This design was run with modified .lib files in place of the original ASAP7 PDK's. Gate delays, capacitances and power were changed (see the excerpt below), so these are not the results of the original ASAP7. The PDK's .lef, .gds and wire RC files are unchanged.

==> config.mk <==
export PLATFORM = asap7
export DESIGN_NAME = ssc_dsd_decode_ctrl
export DESIGN_NICKNAME = d
export VERILOG_FILES = /design/src/rtl/ssc_dsd_decode_ctrl.sv
export SDC_FILE = /design/constraint.sdc
export NUM_CORES = 1
export LEC_CHECK = 0
export BC_NLDM_LIB_FILES = /design/modified/asap7sc7p5t_AO_RVT_FF_nldm_211120.lib /design/modified/asap7sc7p5t_INVBUF_RVT_FF_nldm_220122.lib /design/modified/asap7sc7p5t_OA_RVT_FF_nldm_211120.lib /design/modified/asap7sc7p5t_SIMPLE_RVT_FF_nldm_211120.lib /design/modified/asap7sc7p5t_SEQ_RVT_FF_nldm_220123.lib
export CAP_MARGIN = 20
export CORE_AREA = 1 1 33.4 33.6
export CORNER = BC
export CTS_BUF_LIST = BUFx2_ASAP7_75t_R
export DETAILED_ROUTE_END_ITERATION = 8
export DIE_AREA = 0 0 34.4 34.6
export DONT_BUFFER_PORTS = 1
export PLACE_DENSITY_LB_ADDON = 0.2
export SETUP_SLACK_MARGIN = 10.0
export SLEW_MARGIN = 20
export SYNTH_ARGS = -nofsm -noshare
export SYNTH_HDL_FRONTEND = slang
export SYNTH_SLANG_ARGS = --single-unit
==> constraint.sdc <==
# times in ps, capacitances in fF
create_clock -name clk -period 359 [get_ports clk]
set_clock_uncertainty 20 [all_clocks]
set_input_delay 35.9 -clock clk [delete_from_list [all_inputs] [get_ports clk]]
set_output_delay 35.9 -clock clk [all_outputs]
set_load 2 [all_outputs]
==> src/rtl/ssc_dsd_decode_ctrl.sv <==
// ssc_dsd_decode_ctrl
//   Sequencing controller for the SSC-DSD (39 x 8-bit symbol) decoder. Accepts one
//   312-bit codeword per handshake and walks it through the external syndrome
//   generator and error-information datapath. It then applies the single-symbol
//   correction and returns 288 data bits with an NE/CE/DUE result. It also keeps
//   saturating CE and DUE counters.
// Ports
//   clk, rst_n            clock, asynchronous active-low reset
//   in_valid/in_ready     codeword handshake, in_cw = symbols 0..38 (8 bits each)
//   syn_cw                registered codeword to the syndrome generator
//   syn_s0/s1/s2          syndromes returned combinationally from syn_cw
//   ei_s0/s1/s2           registered syndromes to the error-information datapath
//   ei_loc/ei_val/ei_res  error location, error value and classification returned
//   out_valid/out_ready   result handshake; out_data = symbols 0..35, out_res
//   cnt_clr               synchronous clear of ce_cnt/due_cnt
//   ce_cnt/due_cnt        saturating corrected / uncorrectable counts
module ssc_dsd_decode_ctrl #(
    parameter int unsigned CNT_W    = 16,
    parameter bit          DUE_ZERO = 1'b1
) (
    input  logic             clk,
    input  logic             rst_n,
    input  logic             in_valid,
    output logic             in_ready,
    input  logic [311:0]     in_cw,
    output logic [311:0]     syn_cw,
    input  logic [7:0]       syn_s0,
    input  logic [7:0]       syn_s1,
    input  logic [7:0]       syn_s2,
    output logic [7:0]       ei_s0,
    output logic [7:0]       ei_s1,
    output logic [7:0]       ei_s2,
    input  logic [5:0]       ei_loc,
    input  logic [7:0]       ei_val,
    input  logic [1:0]       ei_res,
    output logic             out_valid,
    input  logic             out_ready,
    output logic [287:0]     out_data,
    output logic [1:0]       out_res,
    input  logic             cnt_clr,
    output logic [CNT_W-1:0] ce_cnt,
    output logic [CNT_W-1:0] due_cnt
);

    localparam int unsigned DATA_W   = 288;
    localparam int unsigned LOC_W    = 6;
    localparam int unsigned SYM_W    = 8;
    localparam logic [LOC_W-1:0] LAST_DATA_SYM = 6'd35;

    localparam logic [2:0] ST_IDLE  = 3'd0;
    localparam logic [2:0] ST_SYND  = 3'd1;
    localparam logic [2:0] ST_EINFO = 3'd2;
    localparam logic [2:0] ST_CORR  = 3'd3;
    localparam logic [2:0] ST_OUT   = 3'd4;

    logic [2:0]        state;
    logic [2:0]        state_nxt;
    logic [LOC_W-1:0]  loc_q;
    logic [SYM_W-1:0]  val_q;
    logic [1:0]        res_q;
    logic              accept_c;
    logic              is_ce_c;
    logic              is_due_c;
    logic [DATA_W-1:0] corr_data_c;

    assign accept_c = in_valid && in_ready;
    assign is_ce_c  = (res_q == 2'b01);
    assign is_due_c = res_q[1];     // 10 and 11 both classify as DUE

    // State register
    always_ff @(posedge clk or negedge rst_n) begin
        if (!rst_n) begin
            state <= ST_IDLE;
        end else begin
            state <= state_nxt;
        end
    end

    // Next-state logic: strictly one codeword in flight
    always_comb begin
        state_nxt = state;
        case (state)
            ST_IDLE:  if (accept_c) state_nxt = ST_SYND;
            ST_SYND:  state_nxt = ST_EINFO;
            ST_EINFO: state_nxt = ST_CORR;
            ST_CORR:  state_nxt = ST_OUT;
            ST_OUT:   if (out_ready) state_nxt = ST_IDLE;
            default:  state_nxt = ST_IDLE;
        endcase
    end

    // Correction: flip one data symbol; parity-symbol errors leave data untouched
    always_comb begin
        corr_data_c = syn_cw[DATA_W-1:0];
        if (is_ce_c && (loc_q <= LAST_DATA_SYM)) begin
            corr_data_c = corr_data_c ^ (DATA_W'(val_q) << {loc_q, 3'b000});
        end else if (is_due_c && DUE_ZERO) begin
            corr_data_c = '0;
        end
    end

    // Handshake flags are registered copies of the next state
    always_ff @(posedge clk or negedge rst_n) begin
        if (!rst_n) begin
            in_ready  <= 1'b1;
            out_valid <= 1'b0;
        end else begin
            in_ready  <= (state_nxt == ST_IDLE);
            out_valid <= (state_nxt == ST_OUT);
        end
    end

    // Stage registers
    always_ff @(posedge clk or negedge rst_n) begin
        if (!rst_n) begin
            syn_cw   <= '0;
            ei_s0    <= '0;
            ei_s1    <= '0;
            ei_s2    <= '0;
            loc_q    <= '0;
            val_q    <= '0;
            res_q    <= '0;
            out_data <= '0;
            out_res  <= '0;
        end else begin
            if (state == ST_IDLE && accept_c) begin
                syn_cw <= in_cw;
            end
            if (state == ST_SYND) begin
                ei_s0 <= syn_s0;
                ei_s1 <= syn_s1;
                ei_s2 <= syn_s2;
            end
            if (state == ST_EINFO) begin
                loc_q <= ei_loc;
                val_q <= ei_val;
                res_q <= ei_res;
            end
            if (state == ST_CORR) begin
                out_data <= corr_data_c;
                out_res  <= is_due_c ? 2'b10 : res_q;
            end
        end
    end

    // Saturating event counters; clear wins over a same-cycle increment
    always_ff @(posedge clk or negedge rst_n) begin
        if (!rst_n) begin
            ce_cnt  <= '0;
            due_cnt <= '0;
        end else if (cnt_clr) begin
            ce_cnt  <= '0;
            due_cnt <= '0;
        end else if (state == ST_CORR) begin
            if (is_ce_c && !(&ce_cnt)) begin
                ce_cnt <= ce_cnt + CNT_W'(1);
            end
            if (is_due_c && !(&due_cnt)) begin
                due_cnt <= due_cnt + CNT_W'(1);
            end
        end
    end

endmodule

==> asap7_excerpts/config.mk <==
# From asap7/config.mk (excerpt)
# The design's config.mk overrides what is set with ?=.
export DONT_USE_CELLS          = *x1p*_ASAP7* *xp*_ASAP7*
export DONT_USE_CELLS          += SDF* ICG*
export IO_PLACER_H             ?= M4
export IO_PLACER_V             ?= M5
export PLACE_DENSITY ?= 0.60
export MIN_ROUTING_LAYER       ?= M2
export MIN_CLK_ROUTING_LAYER   ?= M4
export MAX_ROUTING_LAYER       ?= M7
==> asap7_excerpts/tech.lef <==
# From asap7/lef/asap7_tech_1x_201209.lef (excerpt)
LAYER M2
  TYPE ROUTING ;
  DIRECTION HORIZONTAL ;
  WIDTH 0.018 ;
  PITCH 0.045 0.036 ;
END M2
LAYER M3
  TYPE ROUTING ;
  DIRECTION VERTICAL ;
  PITCH 0.036 ;
  WIDTH 0.018 ;
END M3
LAYER M4
  TYPE ROUTING ;
  DIRECTION HORIZONTAL ;
  PITCH 0.048 ;
  WIDTH 0.024 ;
END M4
LAYER M5
  TYPE ROUTING ;
  DIRECTION VERTICAL ;
  PITCH 0.048 ;
  WIDTH 0.024 ;
END M5
LAYER M6
  TYPE ROUTING ;
  DIRECTION HORIZONTAL ;
  PITCH 0.064 ;
  WIDTH 0.032 ;
END M6
LAYER M7
  TYPE ROUTING ;
  DIRECTION VERTICAL ;
  PITCH 0.064 ;
  WIDTH 0.032 ;
  TYPE ROUTING ;
  DIRECTION VERTICAL ;
END M7
# From asap7/lef/asap7sc7p5t_28_R_1x_220121a.lef (excerpt)
SITE asap7sc7p5t
  CLASS CORE ;
  SIZE 0.054 BY 0.270 ;
END asap7sc7p5t
==> asap7_excerpts/setRC.tcl <==
# From asap7/setRC.tcl (excerpt)
# Resistance in kohm and capacitance in fF, per um of wire. Final timing uses extracted values instead.
set_layer_rc -layer M2 -resistance 4.62311E-02 -capacitance 1.84542E-01
set_layer_rc -layer M3 -resistance 3.63251E-02 -capacitance 1.53955E-01
set_layer_rc -layer M4 -resistance 2.03083E-02 -capacitance 1.89434E-01
set_layer_rc -layer M5 -resistance 1.93005E-02 -capacitance 1.71593E-01
set_layer_rc -layer M6 -resistance 1.18619E-02 -capacitance 1.76146E-01
set_layer_rc -layer M7 -resistance 1.25311E-02 -capacitance 1.47030E-01
set_wire_rc -signal -resistance 3.23151E-02 -capacitance 1.73323E-01
set_wire_rc -clock -resistance 5.13971E-02 -capacitance 1.44549E-01
==> asap7_excerpts/modified/cells.lib <==
/* Modified .lib (not the original ASAP7 values) */
/* An excerpt, not the whole library; the values are the modified ones that the flow read. It holds,
   for a selection of cell families, the type with the most instances after synthesis (run 1). Some
   cells of the worst setup path after layout (run 1) are included. Some of that path's arcs have
   their delay table, with only the index points near the path's slews and loads. Where several
   tables fit an arc's edges, the slowest sets its delay; tables that set no delay on this path are
   left out. The other tables are samples, cut to their first index points. All files have the units
   and conditions of the first. Everything else is left out. */
/* /design/modified/asap7sc7p5t_AO_RVT_FF_nldm_211120.lib (modified) */
library (asap7sc7p5t_AO_RVT_FF_nldm_211120) {
  delay_model : table_lookup;
  capacitive_load_unit (1,ff);
  leakage_power_unit : "1pW";
  time_unit : "1ps";
  voltage_unit : "1V";
  nom_voltage : 0.77;
  lu_table_template (delay_template_7x7_x1) {
    variable_1 : input_net_transition;
    variable_2 : total_output_net_capacitance;
  }
  power_lut_template (power_template_7x7_x1) {
    variable_1 : input_transition_time;
    variable_2 : total_output_net_capacitance;
  }
  cell (AO21x1_ASAP7_75t_R) {
    area : 0.08748;
    leakage_power () {
      value : 105.799;
    }
    pin (Y) {
      direction : output;
      function : "(A1 * A2) + (B)";
      timing () {
        related_pin : "A1";
        timing_sense : positive_unate;
        timing_type : combinational;
        cell_rise (delay_template_7x7_x1) {
          index_1 ("5, 10, 20");
          index_2 ("0.72, 1.44");
          values ( \
            "17.3508, 20.5516", \
            "18.5862, 21.7923", \
            "20.6317, 23.8964" \
          );
        }
      }
      internal_power () {
        related_pin : "B";
        when : "(!A1 * !A2)";
        rise_power (power_template_7x7_x1) {
          index_1 ("5, 10, 20");
          index_2 ("0.72, 1.44, 2.88");
          values ( \
            "0.209266, 0.219111, 0.227648", \
            "0.199218, 0.207319, 0.216156", \
            "0.193334, 0.200678, 0.21001" \
          );
        }
      }
    }
    pin (A1) {
      direction : input;
      capacitance : 0.638608;
    }
    pin (A2) {
      direction : input;
      capacitance : 0.653198;
    }
    pin (B) {
      direction : input;
      capacitance : 0.653497;
    }
  }
}
/* /design/modified/asap7sc7p5t_INVBUF_RVT_FF_nldm_220122.lib (modified) */
library (asap7sc7p5t_INVBUF_RVT_FF_nldm_211120) {
  lu_table_template (delay_template_7x7_x1) {
    variable_1 : input_net_transition;
    variable_2 : total_output_net_capacitance;
  }
  cell (BUFx2_ASAP7_75t_R) {
    area : 0.0729;
    leakage_power () {
      value : 146.124;
    }
    pin (Y) {
      direction : output;
      function : "A";
    }
    pin (A) {
      direction : input;
      capacitance : 0.577042;
    }
  }
  cell (BUFx6f_ASAP7_75t_R) {
    area : 0.1458;
    pin (Y) {
      direction : output;
      function : "A";
      timing () {
        related_pin : "A";
        timing_sense : positive_unate;
        timing_type : combinational;
        cell_fall (delay_template_7x7_x1) {
          index_1 ("20, 40, 80, 160");
          index_2 ("11.52, 23.04, 46.08, 92.16");
          values ( \
            "23.7063, 29.2346, 39.8006, 60.5838", \
            "28.9856, 34.6332, 45.2361, 66.0161", \
            "36.461, 42.3061, 52.948, 73.7825", \
            "46.8636, 52.9568, 63.6739, 84.3758" \
          );
        }
      }
    }
    pin (A) {
      direction : input;
      capacitance : 1.33316;
    }
  }
  cell (INVx1_ASAP7_75t_R) {
    area : 0.04374;
    leakage_power () {
      value : 63.9278;
    }
    pin (Y) {
      direction : output;
      function : "!A";
      timing () {
        related_pin : "A";
        timing_sense : negative_unate;
        timing_type : combinational;
        cell_fall (delay_template_7x7_x1) {
          index_1 ("10, 20, 40");
          index_2 ("2.88, 5.76");
          values ( \
            "16.9409, 26.7822", \
            "21.3948, 31.6613", \
            "27.8545, 40.6024" \
          );
        }
      }
    }
    pin (A) {
      direction : input;
      capacitance : 0.834134;
    }
  }
}
/* /design/modified/asap7sc7p5t_OA_RVT_FF_nldm_211120.lib (modified) */
library (asap7sc7p5t_OA_RVT_FF_nldm_211120) {
  lu_table_template (delay_template_7x7_x1) {
    variable_1 : input_net_transition;
    variable_2 : total_output_net_capacitance;
  }
  cell (OA211x2_ASAP7_75t_R) {
    area : 0.11664;
    leakage_power () {
      value : 237.319;
    }
    pin (Y) {
      direction : output;
      function : "(A1 * B * C) + (A2 * B * C)";
    }
    pin (A1) {
      direction : input;
      capacitance : 0.741397;
    }
    pin (A2) {
      direction : input;
      capacitance : 0.781474;
    }
    pin (B) {
      direction : input;
      capacitance : 0.598713;
    }
    pin (C) {
      direction : input;
      capacitance : 0.612748;
    }
  }
  cell (OA21x2_ASAP7_75t_R) {
    area : 0.10206;
    pin (Y) {
      direction : output;
      function : "(A1 * B) + (A2 * B)";
      timing () {
        related_pin : "B";
        timing_sense : positive_unate;
        timing_type : combinational;
        when : "(A1 * !A2)";
        cell_rise (delay_template_7x7_x1) {
          index_1 ("20, 40");
          index_2 ("1.44, 2.88, 5.76");
          values ( \
            "19.3102, 21.9068, 26.377", \
            "22.1473, 24.8116, 29.3484" \
          );
        }
      }
    }
    pin (A1) {
      direction : input;
      capacitance : 0.847149;
    }
    pin (A2) {
      direction : input;
      capacitance : 0.888431;
    }
    pin (B) {
      direction : input;
      capacitance : 0.87176;
    }
  }
}
/* /design/modified/asap7sc7p5t_SIMPLE_RVT_FF_nldm_211120.lib (modified) */
library (asap7sc7p5t_SIMPLE_RVT_FF_nldm_250407) {
  lu_table_template (delay_template_7x7) {
    variable_1 : input_net_transition;
    variable_2 : total_output_net_capacitance;
  }
  power_lut_template (power_template_7x7) {
    variable_1 : input_transition_time;
    variable_2 : total_output_net_capacitance;
  }
  cell (AND2x2_ASAP7_75t_R) {
    area : 0.08748;
    cell_leakage_power : 192.832;
    leakage_power () {
      value : 192.832;
    }
    pin (Y) {
      direction : output;
      function : "(A * B)";
      internal_power () {
        related_pin : "B";
        rise_power (power_template_7x7) {
          index_1 ("5, 10, 20");
          index_2 ("1.44, 2.88");
          values ( \
            "0.860436, 0.889169", \
            "0.847426, 0.872541", \
            "0.831052, 0.846587" \
          );
        }
      }
    }
    pin (A) {
      direction : input;
      capacitance : 0.644701;
    }
    pin (B) {
      direction : input;
      capacitance : 0.657793;
    }
  }
  cell (AND3x4_ASAP7_75t_R) {
    area : 0.20412;
    pin (Y) {
      direction : output;
      function : "(A * B * C)";
      timing () {
        related_pin : "A";
        timing_sense : positive_unate;
        timing_type : combinational;
        cell_fall (delay_template_7x7) {
          index_1 ("20, 40, 80, 160");
          index_2 ("11.52, 23.04");
          values ( \
            "49.9737, 62.6346", \
            "60.0306, 72.7878", \
            "74.4732, 87.5415", \
            "95.4996, 109.002" \
          );
        }
      }
    }
    pin (A) {
      direction : input;
      capacitance : 1.2372;
    }
    pin (B) {
      direction : input;
      capacitance : 1.18641;
    }
    pin (C) {
      direction : input;
      capacitance : 1.22686;
    }
  }
  cell (NAND2x1_ASAP7_75t_R) {
    area : 0.08748;
    cell_leakage_power : 161.38;
    leakage_power () {
      value : 161.38;
    }
    pin (Y) {
      direction : output;
      function : "(!A) + (!B)";
      timing () {
        related_pin : "B";
        timing_sense : negative_unate;
        timing_type : combinational;
        cell_rise (delay_template_7x7) {
          index_1 ("20, 40, 80, 160");
          index_2 ("0.72, 1.44");
          values ( \
            "15.873, 20.2872", \
            "21.0609, 26.8442", \
            "28.8344, 36.4493", \
            "40.8473, 50.6445" \
          );
        }
      }
    }
    pin (A) {
      direction : input;
      capacitance : 1.25162;
    }
    pin (B) {
      direction : input;
      capacitance : 1.25344;
    }
  }
  cell (NOR2x1_ASAP7_75t_R) {
    area : 0.08748;
    cell_leakage_power : 102.297;
    leakage_power () {
      value : 102.297;
    }
    pin (Y) {
      direction : output;
      function : "(!A * !B)";
      timing () {
        related_pin : "A";
        timing_sense : negative_unate;
        timing_type : combinational;
        cell_rise (delay_template_7x7) {
          index_1 ("5, 10");
          index_2 ("0.72, 1.44, 2.88");
          values ( \
            "9.95342, 12.7246, 18.1447", \
            "11.7413, 14.6009, 20.0481" \
          );
        }
      }
    }
    pin (A) {
      direction : input;
      capacitance : 1.32912;
    }
    pin (B) {
      direction : input;
      capacitance : 1.34711;
    }
  }
  cell (OR3x1_ASAP7_75t_R) {
    area : 0.08748;
    cell_leakage_power : 103.386;
    leakage_power () {
      value : 103.386;
    }
    pin (Y) {
      direction : output;
      function : "(A) + (B) + (C)";
      timing () {
        related_pin : "A";
        timing_sense : positive_unate;
        timing_type : combinational;
        cell_rise (delay_template_7x7) {
          index_1 ("5, 10");
          index_2 ("0.72, 1.44, 2.88");
          values ( \
            "9.48625, 11.4628, 15.1675", \
            "10.8226, 12.8016, 16.5135" \
          );
        }
      }
    }
    pin (A) {
      direction : input;
      capacitance : 0.784434;
    }
    pin (B) {
      direction : input;
      capacitance : 0.735824;
    }
    pin (C) {
      direction : input;
      capacitance : 0.775522;
    }
  }
  cell (TIEHIx1_ASAP7_75t_R) {
    area : 0.04374;
    cell_leakage_power : 1.89401;
    leakage_power () {
      value : 1.89401;
    }
    pin (H) {
      direction : output;
      function : "1";
    }
  }
  cell (XNOR2x2_ASAP7_75t_R) {
    area : 0.16038;
    cell_leakage_power : 334.972;
    leakage_power () {
      value : 334.972;
    }
    pin (Y) {
      direction : output;
      function : "(A * B) + (!A * !B)";
      timing () {
        related_pin : "A";
        timing_sense : non_unate;
        timing_type : combinational;
        cell_rise (delay_template_7x7) {
          index_1 ("5, 10");
          index_2 ("1.44, 2.88");
          values ( \
            "22.8088, 25.303", \
            "24.0798, 26.5799" \
          );
        }
      }
    }
    pin (A) {
      direction : input;
      capacitance : 1.10388;
    }
    pin (B) {
      direction : input;
      capacitance : 1.03463;
    }
  }
}
/* /design/modified/asap7sc7p5t_SEQ_RVT_FF_nldm_220123.lib (modified) */
library (asap7sc7p5t_SEQ_RVT_FF_nldm_220123) {
  lu_table_template (delay_template_7x7) {
    variable_1 : input_net_transition;
    variable_2 : total_output_net_capacitance;
  }
  power_lut_template (passive_power_template_7x1) {
    variable_1 : input_transition_time;
  }
  cell (DFFASRHQNx1_ASAP7_75t_R) {
    area : 0.37908;
    leakage_power () {
      value : 507.185;
    }
    pin (QN) {
      direction : output;
      function : "IQN";
      timing () {
        related_pin : "CLK";
        timing_sense : non_unate;
        timing_type : rising_edge;
        cell_rise (delay_template_7x7) {
          index_1 ("20, 40");
          index_2 ("1.44, 2.88");
          values ( \
            "51.4156, 58.1223", \
            "55.9313, 62.6398" \
          );
        }
      }
    }
    pin (CLK) {
      direction : input;
      capacitance : 0.664161;
      internal_power () {
        when : "(!D * !RESETN * !SETN * !QN)";
        rise_power (passive_power_template_7x1) {
          index_1 ("5, 10");
          values ( \
            "0.638895, 0.629651" \
          );
        }
      }
    }
    pin (D) {
      direction : input;
      capacitance : 0.822926;
    }
    pin (RESETN) {
      direction : input;
      capacitance : 1.05984;
    }
    pin (SETN) {
      direction : input;
      capacitance : 1.53709;
    }
    ff (IQN,IQNN) {
      clear : "!SETN";
      clocked_on : "CLK";
      next_state : "!D";
      preset : "!RESETN";
    }
  }
}
(results with the modified .lib)
== The excerpt's cells in the synthesized netlist (run 1) ==
Cells by type
  DFFASRHQNx1: number 678, total area 257.016 um2
  INVx1: number 678, total area 29.656 um2
  AO21x1: number 555, total area 48.551 um2
  AND2x2: number 403, total area 35.254 um2
  BUFx2: number 266, total area 19.391 um2
  OA211x2: number 189, total area 22.045 um2
  OR3x1: number 107, total area 9.360 um2
  NAND2x1: number 94, total area 8.223 um2
  NOR2x1: number 88, total area 7.698 um2
  OA21x2: number 40, total area 4.082 um2
  XNOR2x2: number 8, total area 1.283 um2
  BUFx6f: number 5, total area 0.729 um2
  TIEHIx1: number 1, total area 0.044 um2
  types not in the excerpt (26): number 672, total area 77.055 um2
  total: number 3784, total area 520.389 um2

== Worst setup path after layout (run 1), arc by arc ==
With extracted wires. A load is pins plus wire; the timer also models wire resistance, so a delay can differ from the table's value at that load.
Launch
  path type: register -> register
  launch clock arrival: 116.3 ps
Arc by arc
  DFFASRHQNx1: timing arc CLK->QN, edge in and out rise->rise, input wire delay 0.0 ps, slew at the input 22.7 ps, fanout 2, load capacitance 1.99 fF, arc delay 54.6 ps
  INVx1: timing arc A->Y, edge in and out rise->fall, input wire delay 0.1 ps, slew at the input 25.3 ps, fanout 5, load capacitance 5.75 fF, arc delay 33.6 ps
  AND3x4: timing arc A->Y, edge in and out fall->fall, input wire delay 0.8 ps, slew at the input 50.1 ps, fanout 8, load capacitance 11.66 fF, arc delay 62.9 ps
  BUFx6f: timing arc A->Y, edge in and out fall->fall, input wire delay 1.8 ps, slew at the input 36.9 ps, fanout 37, load capacitance 43.88 fF, arc delay 26.8 ps
  BUFx6f: timing arc A->Y, edge in and out fall->fall, input wire delay 31.7 ps, slew at the input 107.7 ps, fanout 33, load capacitance 38.76 fF, arc delay 46.0 ps
  NAND2x1: timing arc B->Y, edge in and out fall->rise, input wire delay 15.2 ps, slew at the input 67.2 ps, fanout 1, load capacitance 1.18 fF, arc delay 30.8 ps
  OA21x2: timing arc B->Y, edge in and out rise->rise, input wire delay 0.1 ps, slew at the input 37.3 ps, fanout 1, load capacitance 1.25 fF, arc delay 21.4 ps
At the end point
  arrival time: 442.3 ps
  data required time: 440.3 ps
  setup slack: -2.1 ps

(results with the modified .lib)
==> results.yml, run 1 <==
die:
  die_h_um: 34.60
  die-width_um: 34.40
  start_util: 0.4965
  coreArea_mm2: 0.001048
  design.die.area_mm2: 0.001190
  placement_rows: 120
  design.portCount: 1017
power_and_ir_drop:
  power-per-cell-area_mw_per_mm2: 30060
  totalPowerFinal_mw: 22.04
  peakVddDrop_mv: 11.73
  leakagePower_nw: 706.5
clocking:
  path_clk_slew_ps: 23
  cts_made_buffers: 143
  clock_tree.root_cell: "BUFx2_ASAP7_75t_R"
  clockBufferDepth: 3
  worst_skew_pair.late_latency_ps: 120
  h_tree_lvls: 4
  cts_tree: "built"
  cts_num_sinks: 678
critical_path:
  cp.required_ps: 440
  crit-reg2reg-launch: "state[0]$_DFF_PN0_"
  reg2reg_to: "out_res[1]$_DFFE_PN0P_"
  worst-setup-path-type: "flip-flop to flip-flop"
  start_kind: "flip-flop"
  slowest_stage: "AND3x4_ASAP7_75t_R"
  end_kind: "flip-flop"
  rr_worst_depth: 6
  cpPeakStageDelay_ps: 63
  path_max_fanout: 37
  crit_path_cell_trace: "INVx1 > AND3x4 > BUFx6f > BUFx6f > NAND2x1 > OA21x2"
  cp_data_arrival_time_ps: 442
  path_common_cell: "BUFx6f_ASAP7_75t_R"
  rrSetupSlack_ps: -2
routing:
  avgViaCountPerCell: 7.773
  antenna_left: 0
  via_count: 54657
  drt-total-wl_um: 22940
  drt-wirelength-per-cell_um: 3.262
  starting_drc_count_in_detailed_routing: 1945
  remaining_drc_errors: 0
  drt_pass1_iterations: 7
cells_and_area:
  drive_above_1_share: 0.5117
  finalNetCount: 7007
  area_growth_pct: 40.87
  most-common-layout-cells: "2358 x BUFx2_ASAP7_75t_R, 681 x INVx1_ASAP7_75t_R, 678 x DFFASRHQNx1_ASAP7_75t_R, 678 x TIEHIx1_ASAP7_75t_R, 555 x AO21x1_ASAP7_75t_R"
  diodes: 0
  post_layout_nonfiller_instances: 7032
  layout_commonest_cell: "BUFx2_ASAP7_75t_R"
sta:
  final.period_utilization: 1.006
  maxSlewHeadroom: 0.1425
  timing_max_transition_violations_final: 0
  grt_setup_unrepaired: "true"
  setup-violations-final: 1
  worstMarginPinSlew_ps: 274.4
  report.final.hold_viol_count: 96
  fin_hold_ws_ps: -34.10
  setup_ws_ps: -2.059
  final_period_minus_worst_setup_slack_ps: 361.1
  setup_tns_ps: -2.059
  max_freq_ghz: 2.770
yosys:
  syn_area_per_cell_um2: 0.1375
  post_synth_num_cell_types: 39
  synth.ff_latch_count: 678
  netlist_instances: 3784
  ys_warn_count: 1
  post_synth_instance_area_um2: 520.4
  synth_sequential_area_ratio: 0.4939
job:
  cap_viol_max_count: 0
grt:
  grt_pass1_wl_um: 26740
  grtUsageTotal: 0.1884
  grt_start_max_net_pins: 135
  gr-total-overflow: 0
  vias_in_the_first_global_route: 39863
worst_hold_path:
  timing.hold.worst_path_depth: 5
  launch_instance_of_the_worst_min_delay_path: "in_cw[22]"
  worst_hold_path_ep: "syn_cw[22]$_DFFE_PN0P_"
  type_of_the_tightest_min_delay_check: "input port to flip-flop"
placed_design:
  finalWeightedCongestion: 0.6173
  dp_hpwl_um: 13560
  numPlacedInstances: 4636
  place.port_buffers: 0
run_status:
  outcome: "finished with violations"
  failed_checks: "hold timing, setup timing"
==> state kept, by name, indices dropped and copies added (netlist names) <==
name       cells
ei_s0          8
res_q          2
due_cnt       16
out_valid      1
ei_s2          8
out_res        2
syn_cw       312
val_q          8
state          2
ei_s1          8
loc_q          6
out_data     288
ce_cnt        16
in_ready       1
==> cells in the mapped netlist (all sizes together) <==
cell | n | share of area
INV | 682 | 0.058
DFFASRHQN | 678 | 0.49
AO21 | 569 | 0.096
AND2 | 407 | 0.069
BUF | 298 | 0.044
OA211 | 189 | 0.042
AND3 | 185 | 0.031
OA22 | 151 | 0.042
OR3 | 107 | 0.018
NAND2 | 95 | 0.016
AND4 | 93 | 0.018
NOR2 | 89 | 0.015
OR2 | 46 | 0.0077
OA21 | 40 | 0.0078
AOI21 | 39 | 0.0087
AO221 | 22 | 0.0062
AOI211 | 18 | 0.0061
OR4 | 18 | 0.0035
AOI22 | 13 | 0.0036
OAI21 | 13 | 0.0029
OR5 | 10 | 0.0022
AND5 | 9 | 0.0037
XNOR2 | 8 | 0.0025
NOR3 | 4 | 0.0012
TIEHI | 1 | 0.000084
==> final cells by class <==
type / instances / area [µm²]
sequential: 678 / 257.0
multi-input combinational: 2126 / 212.1
tie: 678 / 29.66
clock inverter: 14 / 0.8019
clock buffer: 212 / 15.45
timing repair buffer: 2341 / 179.3
tap: 301 / 8.777
inverter: 682 / 29.98
fill: 4367 / 314.9
==> worst max path at each step <==
stage,slack (ps),endpoint,start
global route,-10,out_res[1]$_DFFE_PN0P_,state[0]$_DFF_PN0_
CTS,7,out_data[133]$_DFFE_PN0P_,loc_q[1]$_DFFE_PN0P_
finish,-2,out_res[1]$_DFFE_PN0P_,state[0]$_DFF_PN0_
floorplan,35,out_data[60]$_DFFE_PN0P_,res_q[0]$_DFFE_PN0P_
detailed placement,10,out_data[231]$_DFFE_PN0P_,loc_q[0]$_DFFE_PN0P_
global placement,14,out_data[21]$_DFFE_PN0P_,loc_q[1]$_DFFE_PN0P_
==> power breakdown <==
group / switching (mW) / internal [mW] / leakage, nW
clock: 1.34 / 0.969 / 16.4
sequential: 0.824 / 8.89 / 205
combinational: 5.44 / 4.58 / 485
total: 7.60 / 14.4 / 706
==> per-stage QoR <==
step	utilization	instance area (µm²)	worst slack, ps
after detailed placement	0.5299	555.4	10.05
after CTS	0.6138	643.3	7.247
after floorplan	-	550.0	35.15
final	0.6995	733.1	-2.059
after global routing	0.6995	733.1	-10.02
after global placement	0.5299	555.4	14.14
==> critical path, delay by kind of cell, from the launching register on <==
| kind | cells | cell delay (ps) |
|---|---|---|
| DFF | 1 | 55 |
| buffers and inverters | 3 | 107 |
| AOI/OAI and AO/OA | 1 | 21 |
| and+or+nand+nor | 2 | 94 |
==> cell families after synthesis <==
kind of cell / count (synthesis) / synth area share
flip-flops: 678 / 0.4939
other: 1 / 0.00008405
AND/OR/NAND/NOR: 1063 / 0.1858
buffers and inverters: 980 / 0.1016
XOR/XNOR: 8 / 0.002466
AO/OA/AOI/OAI: 1054 / 0.2162
==> metal layers <==
metal / part of all wire / routed length (µm) / vias up / track usage
M1: - / - / 17549 / -
M2: 0.24 / 5483 / 27597 / 0.3830
M3: 0.46 / 10640 / 7760 / 0.3696
M4: 0.21 / 4846 / 1675 / 0.1112
M5: 0.083 / 1896 / 61 / 0.06770
M6: 0.0024 / 55 / 15 / 0.004825
M7: 0.00083 / 19 / - / 0.0007938
==> timing repair <==
action                                  in CTS  in global routing
endpoints found under the setup margin      32                126
cloned                                       0                  2
hold buffers                               974               1174
pin swaps                                    0                 12
hold endpoints to repair                   739                355
setup buffers                                3                 12
(Power assumes the default switching activity.)
==> run 2, diff against run 1 <==
CELL_PAD_IN_SITES_DETAIL_PLACEMENT = 0   (was unset)
CELL_PAD_IN_SITES_GLOBAL_PLACEMENT = 2   (was unset)
CORE_AREA = unset   (was 1 1 33.4 33.6)
CORE_ASPECT_RATIO = 1.25   (was unset)
CORE_MARGIN = 1   (was unset)
CORE_UTILIZATION = 42   (was unset)
DIE_AREA = unset   (was 0 0 34.4 34.6)
clock period = 345 ps   (was 359 ps; I/O delays follow)
(results with the modified .lib)
==> run 2 against run 1 <==
The flow still finishes with violations (hold timing, setup timing). Core utilization fell by 9.4 points. Sequential power barely moved. Combinational power rose by 7%. Maximum frequency rose by 3.5%. Clock-buffer cell count fell by 12. Total power rose by 4.7%. Via count fell by 3.1%. Design area rose by 1.6%. Global-route usage fell by 2.0 points. Sequential share of layout area fell by 0.55 points. Die area rose by 16%. Non-clock buffer count rose by 95.
==> results.yml, run 2 (synthesis results as in run 1) <==
worst_hold_path:
  type_of_the_tightest_min_delay_check: "input port to flip-flop"
  timing.hold.worst_path_depth: 5
sta:
  final_period_minus_worst_setup_slack_ps: 348.8
  worstMarginPinSlew_ps: 278.1
  timing_max_transition_violations_final: 0
  grt_setup_unrepaired: "true"
  maxSlewHeadroom: 0.1310
  setup-violations-final: 13
  max_freq_ghz: 2.867
  setup_ws_ps: -3.822
  final.period_utilization: 1.011
  report.final.hold_viol_count: 87
  fin_hold_ws_ps: -33.70
cells_and_area:
  multiInputGateArea_um2: 211.9
  area_growth_pct: 43.12
  register_bank_with_the_most_flops: "syn_cw"
  post-route-cell-area_um2: 744.8
  post_layout_nonfiller_instances: 7184
  regArea_um2: 257.0
  finalNetCount: 7099
  drive_above_1_share: 0.5183
  largest_register_ff_count: 312
  layout_commonest_cell: "BUFx2_ASAP7_75t_R"
  diodes: 0
  filler_cell_count: 6025
  top_regs: "syn_cw: 312 flops, out_data: 288 flops"
  most-common-layout-cells: "2393 x BUFx2_ASAP7_75t_R, 680 x INVx1_ASAP7_75t_R, 678 x DFFASRHQNx1_ASAP7_75t_R, 678 x TIEHIx1_ASAP7_75t_R, 555 x AO21x1_ASAP7_75t_R"
die:
  coreArea_mm2: 0.001230
  design.portCount: 1017
  start_util: 0.4229
  design.die.area_mm2: 0.001385
  placement_rows: 145
  die_h_um: 41.35
  die-width_um: 33.48
clocking:
  cts_tree: "built"
  h_tree_lvls: 4
  clockBufferDepth: 3
  cts_num_sinks: 678
  clock_tree.root_cell: "BUFx2_ASAP7_75t_R"
  worst_skew_pair.late_latency_ps: 122
  cts_made_buffers: 140
  path_clk_slew_ps: 22
grt:
  gr-total-overflow: 0
  vias_in_the_first_global_route: 39208
  grt_start_max_net_pins: 190
  grt_pass1_wl_um: 27380
  grtUsageTotal: 0.1679
power_and_ir_drop:
  peakVddDrop_mv: 8.058
  totalPowerFinal_mw: 23.07
  power-per-cell-area_mw_per_mm2: 30970
  leakagePower_nw: 726.9
routing:
  drt-wirelength-per-cell_um: 3.115
  remaining_drc_errors: 0
  m3_wirelength_um: 10280
  drt-total-wl_um: 22380
  starting_drc_count_in_detailed_routing: 1276
  m2Wirelength_um: 6544
  avgViaCountPerCell: 7.374
  via_count: 52972
  antenna_left: 0
  m4RoutedLength_um: 4586
  drt_pass1_iterations: 4
critical_path:
  cp.required_ps: 424
  crit_buf_inv: 4
  crit_path_cell_trace: "INVx1 > AND5x2 > BUFx3 > BUFx6f > BUFx24 > AND2x2 > AO21x1"
  cpPeakStageDelay_ps: 56
  end_kind: "flip-flop"
  gate_family_responsible_for_the_most_delay_along_the_worst_path: "simple AND/OR/NAND/NOR gates"
  cp_data_arrival_time_ps: 428
  slowest_stage: "AND5x2_ASAP7_75t_R"
  crit_cells: 7
  rr_worst_depth: 7
  path_max_fanout: 50
  start_kind: "flip-flop"
  worst-setup-path-type: "flip-flop to flip-flop"
placed_design:
  placedInstanceArea_um2: 563.6
  dp_hpwl_um: 14400
  numPlacedInstances: 4746
  place.port_buffers: 0
  finalWeightedCongestion: 0.6115
run_status:
  failed_checks: "hold timing, setup timing"
  outcome: "finished with violations"
job:
  cap_viol_max_count: 0
-- run 2: cell types whose count changed in the layout (fill, tap and decap cells not counted), moves of 7 or more --
cell                before   now
BUFx2_ASAP7_75t_R     2358  2393
INVx2_ASAP7_75t_R        9    16
BUFx6f_ASAP7_75t_R      39    60
BUFx3_ASAP7_75t_R      137   160
-- run 2: per-stage QoR --
step                worst slack, ps  TNS, ps    util
finish                       -3.822   -26.18  0.6053
detailed placement            1.767        0  0.4581
global placement              3.364        0  0.4581
CTS                           6.006        0  0.5302
global route                 -4.859   -27.42  0.6053
floorplan                     21.15        0       -
-- run 2: timing repair --
item,4_1_cts,5_1_grt
hold buffers,995,1198
pin swaps,3,10
setup endpoints to repair,53,213
setup buffers,2,12
gates cloned,0,4
hold endpoints to repair,686,352
-- run 2: per-layer routing --
metal	share of wire	up-vias	track usage
M1	-	17731	-
M2	0.29	28297	0.3484
M3	0.46	5866	0.3194
M4	0.20	1028	0.1265
M5	0.041	42	0.03809
M6	0.0011	8	0
M7	0.00063	-	0.0001197
-- run 2: final cells by class --
cell class | instances | share of cell area
multi-input combinational | 2126 | 0.2845
inverter | 682 | 0.04027
tie | 678 | 0.03982
timing repair buffer | 2436 | 0.2549
clock buffer | 200 | 0.01958
sequential | 678 | 0.3451
clock inverter | 21 | 0.001644
tap | 363 | 0.01421
-- run 2: tightest hold or removal path, cell delays in order --
cell                delay, ps
BUFx2_ASAP7_75t_R          12
BUFx2_ASAP7_75t_R          14
BUFx2_ASAP7_75t_R          15
AND2x2_ASAP7_75t_R         24
AO21x1_ASAP7_75t_R         20
-- run 2: path summary, 6_finish.rpt --
kind | end | slack [ps] | startpoint
worst max-delay path | syn_cw[297]$_DFFE_PN0P_ | -4 | in_ready$_DFF_PN1_
max in group asynchronous | syn_cw[21]$_DFFE_PN0P_ | 11 | rst_n
worst min-delay path | syn_cw[44]$_DFFE_PN0P_ | -34 | in_cw[44]
worst max register to register | syn_cw[297]$_DFFE_PN0P_ | -4 | in_ready$_DFF_PN1_
worst min register to register | out_data[167]$_DFFE_PN0P_ | 29 | out_data[167]$_DFFE_PN0P_
min in group asynchronous | ei_s1[1]$_DFFE_PN0P_ | 25 | rst_n
-- run 2: where the power goes --
group          internal (mW)  switching [mW]  total, mW
Sequential              9.25           0.800       10.0
Combinational           5.03            5.64       10.7
Clock                  0.963            1.38       2.34
==> run 3, diff against run 2 <==
CORE_ASPECT_RATIO = 0.5   (was 1.25)
(results with the modified .lib)
==> run 3 against run 2 <==
The flow still finishes with violations (hold timing, setup timing). Die area increased by 0.55%. Core utilization decreased by 0.46 points. Non-clock buffer count decreased by 72. Sequential share of layout area increased by 0.51 points. Total power decreased by 2.3%. Design area decreased by 1.4%. Cell count decreased by 3.5%.
==> results.yml, run 3 (synthesis results as in run 1) <==
run_status:
  outcome: "finished with violations"
  failed_checks: "hold timing, setup timing"
cells_and_area:
  top_regs: "syn_cw: 312 flops, out_data: 288 flops"
  register_bank_with_the_most_flops: "syn_cw"
  layout_commonest_cell: "BUFx2_ASAP7_75t_R"
  area_growth_pct: 41.05
  post-route-cell-area_um2: 734.0
  diodes: 0
  final_util: 0.6007
  most-common-layout-cells: "2274 x BUFx2_ASAP7_75t_R, 680 x INVx1_ASAP7_75t_R, 678 x DFFASRHQNx1_ASAP7_75t_R, 678 x TIEHIx1_ASAP7_75t_R, 555 x AO21x1_ASAP7_75t_R"
  largest_register_ff_count: 312
  finalNetCount: 7020
  post_layout_nonfiller_instances: 6935
  drive_above_1_share: 0.5101
die:
  coreArea_mm2: 0.001222
  die_h_um: 26.89
  die-width_um: 51.78
  start_util: 0.4259
  placement_rows: 91
  design.die.area_mm2: 0.001392
  design.portCount: 1017
worst_hold_path:
  worst_hold_path_ep: "syn_cw[273]$_DFFE_PN0P_"
  timing.hold.worst_path_depth: 5
  launch_instance_of_the_worst_min_delay_path: "in_cw[273]"
  type_of_the_tightest_min_delay_check: "input port to flip-flop"
sta:
  worstMarginPinSlew_ps: 219.8
  grt_setup_unrepaired: "true"
  maxSlewHeadroom: 0.3131
  setup_ws_ps: -28.90
  report.final.hold_viol_count: 112
  setup_tns_ps: -1938
  final_period_minus_worst_setup_slack_ps: 373.9
  timing_max_transition_violations_final: 0
  fin_hold_ws_ps: -35.28
  max_freq_ghz: 2.675
  final.period_utilization: 1.084
  setup-violations-final: 126
routing:
  avgViaCountPerCell: 7.647
  antenna_left: 0
  starting_drc_count_in_detailed_routing: 1381
  via_count: 53033
  remaining_drc_errors: 0
  drt-wirelength-per-cell_um: 3.137
  drt-total-wl_um: 21750
  drt_pass1_iterations: 4
clocking:
  cts_tree: "built"
  h_tree_lvls: 4
  cts_made_buffers: 134
  cts_num_sinks: 678
  path_clk_slew_ps: 23
  clockBufferDepth: 3
  worst_skew_pair.late_latency_ps: 121
  clock_tree.root_cell: "BUFx2_ASAP7_75t_R"
critical_path:
  reg2reg_to: "syn_cw[235]$_DFFE_PN0P_"
  worst-setup-path-type: "input port to async pin"
  cp.required_ps: 458
  cp_data_arrival_time_ps: 487
  path_max_fanout: 66
  start_kind: "input port"
  rrSetupSlack_ps: 4
  crit-reg2reg-launch: "out_valid$_DFF_PN0_"
  rr_worst_depth: 6
  end_kind: "async pin"
power_and_ir_drop:
  leakagePower_nw: 719.0
  power-per-cell-area_mw_per_mm2: 30710
  totalPowerFinal_mw: 22.54
  peakVddDrop_mv: 8.850
placed_design:
  dp_hpwl_um: 13600
  placement.setup.worst_slack_ps: -9.554
  numPlacedInstances: 4579
  finalWeightedCongestion: 0.5965
  place.port_buffers: 0
  placedInstanceArea_um2: 556.3
grt:
  grt_start_max_net_pins: 138
  gr-total-overflow: 0
  vias_in_the_first_global_route: 40139
  grtUsageTotal: 0.1612
  grt_pass1_wl_um: 26710
job:
  cap_viol_max_count: 0
run 3: cell types whose count changed in the layout (fill, tap and decap cells not counted), sizes merged:
cell / before / now
BUF: 2636 / 2528
INV: 703 / 698
NAND2: 96 / 95
run 3: metal layers:
layer,global-route usage,up-vias,wire [µm]
M2,0.3304,28666,6382
M6,0,4,21
M3,0.3341,5376,10830
M4,0.06273,1432,2918
M5,0.06558,18,1593
M1,-,17537,-
M7,0,-,4
run 3: power by group:
group          internal [mW]  switching (mW)
Sequential              9.24           0.798
Clock                  0.796            1.34
Combinational           4.86            5.50
Total                   14.9            7.64
run 3: cell type report:
class / count / area (µm²)
Inverter: 682 / 29.99
Multi-Input combinational cell: 2125 / 211.8
Fill cell: 6061 / 487.9
Tap cell: 228 / 6.648
Timing Repair Buffer: 2364 / 186.0
Clock buffer: 164 / 11.96
Tie cell: 678 / 29.66
Sequential cell: 678 / 257.0
Clock inverter: 16 / 0.9477
run 3: critical path: stages:
cell and delay (ps):
BUFx2_ASAP7_75t_R 12, BUFx8_ASAP7_75t_R 18, BUFx2_ASAP7_75t_R 15, BUFx8_ASAP7_75t_R 18, BUFx2_ASAP7_75t_R 15, BUFx8_ASAP7_75t_R 19
BUFx8_ASAP7_75t_R 21, BUFx24_ASAP7_75t_R 27, BUFx24_ASAP7_75t_R 48, BUFx24_ASAP7_75t_R 45, BUFx16f_ASAP7_75t_R 35
run 3: worst max-delay path by stage:
stage / startpoint / to / slack (ps)
6_report: rst_n / out_data[121]$_DFFE_PN0P_ / -29
5_1_grt: loc_q[3]$_DFFE_PN0P_ / out_data[112]$_DFFE_PN0P_ / 2
2_1_floorplan: res_q[0]$_DFFE_PN0P_ / out_data[60]$_DFFE_PN0P_ / 21
4_1_cts: res_q[0]$_DFFE_PN0P_ / out_data[113]$_DFFE_PN0P_ / 11
3_3_place_gp: rst_n / in_ready$_DFF_PN1_ / -16
3_5_place_dp: rst_n / in_ready$_DFF_PN1_ / -10
run 3: repair_timing:
item                       4_1_cts  5_1_grt
setup buffers                    9       37
hold buffers                   955     1159
hold endpoints to repair       688      355
gates cloned                     0       11
setup endpoints to repair       73      393
pin swaps                        3       17
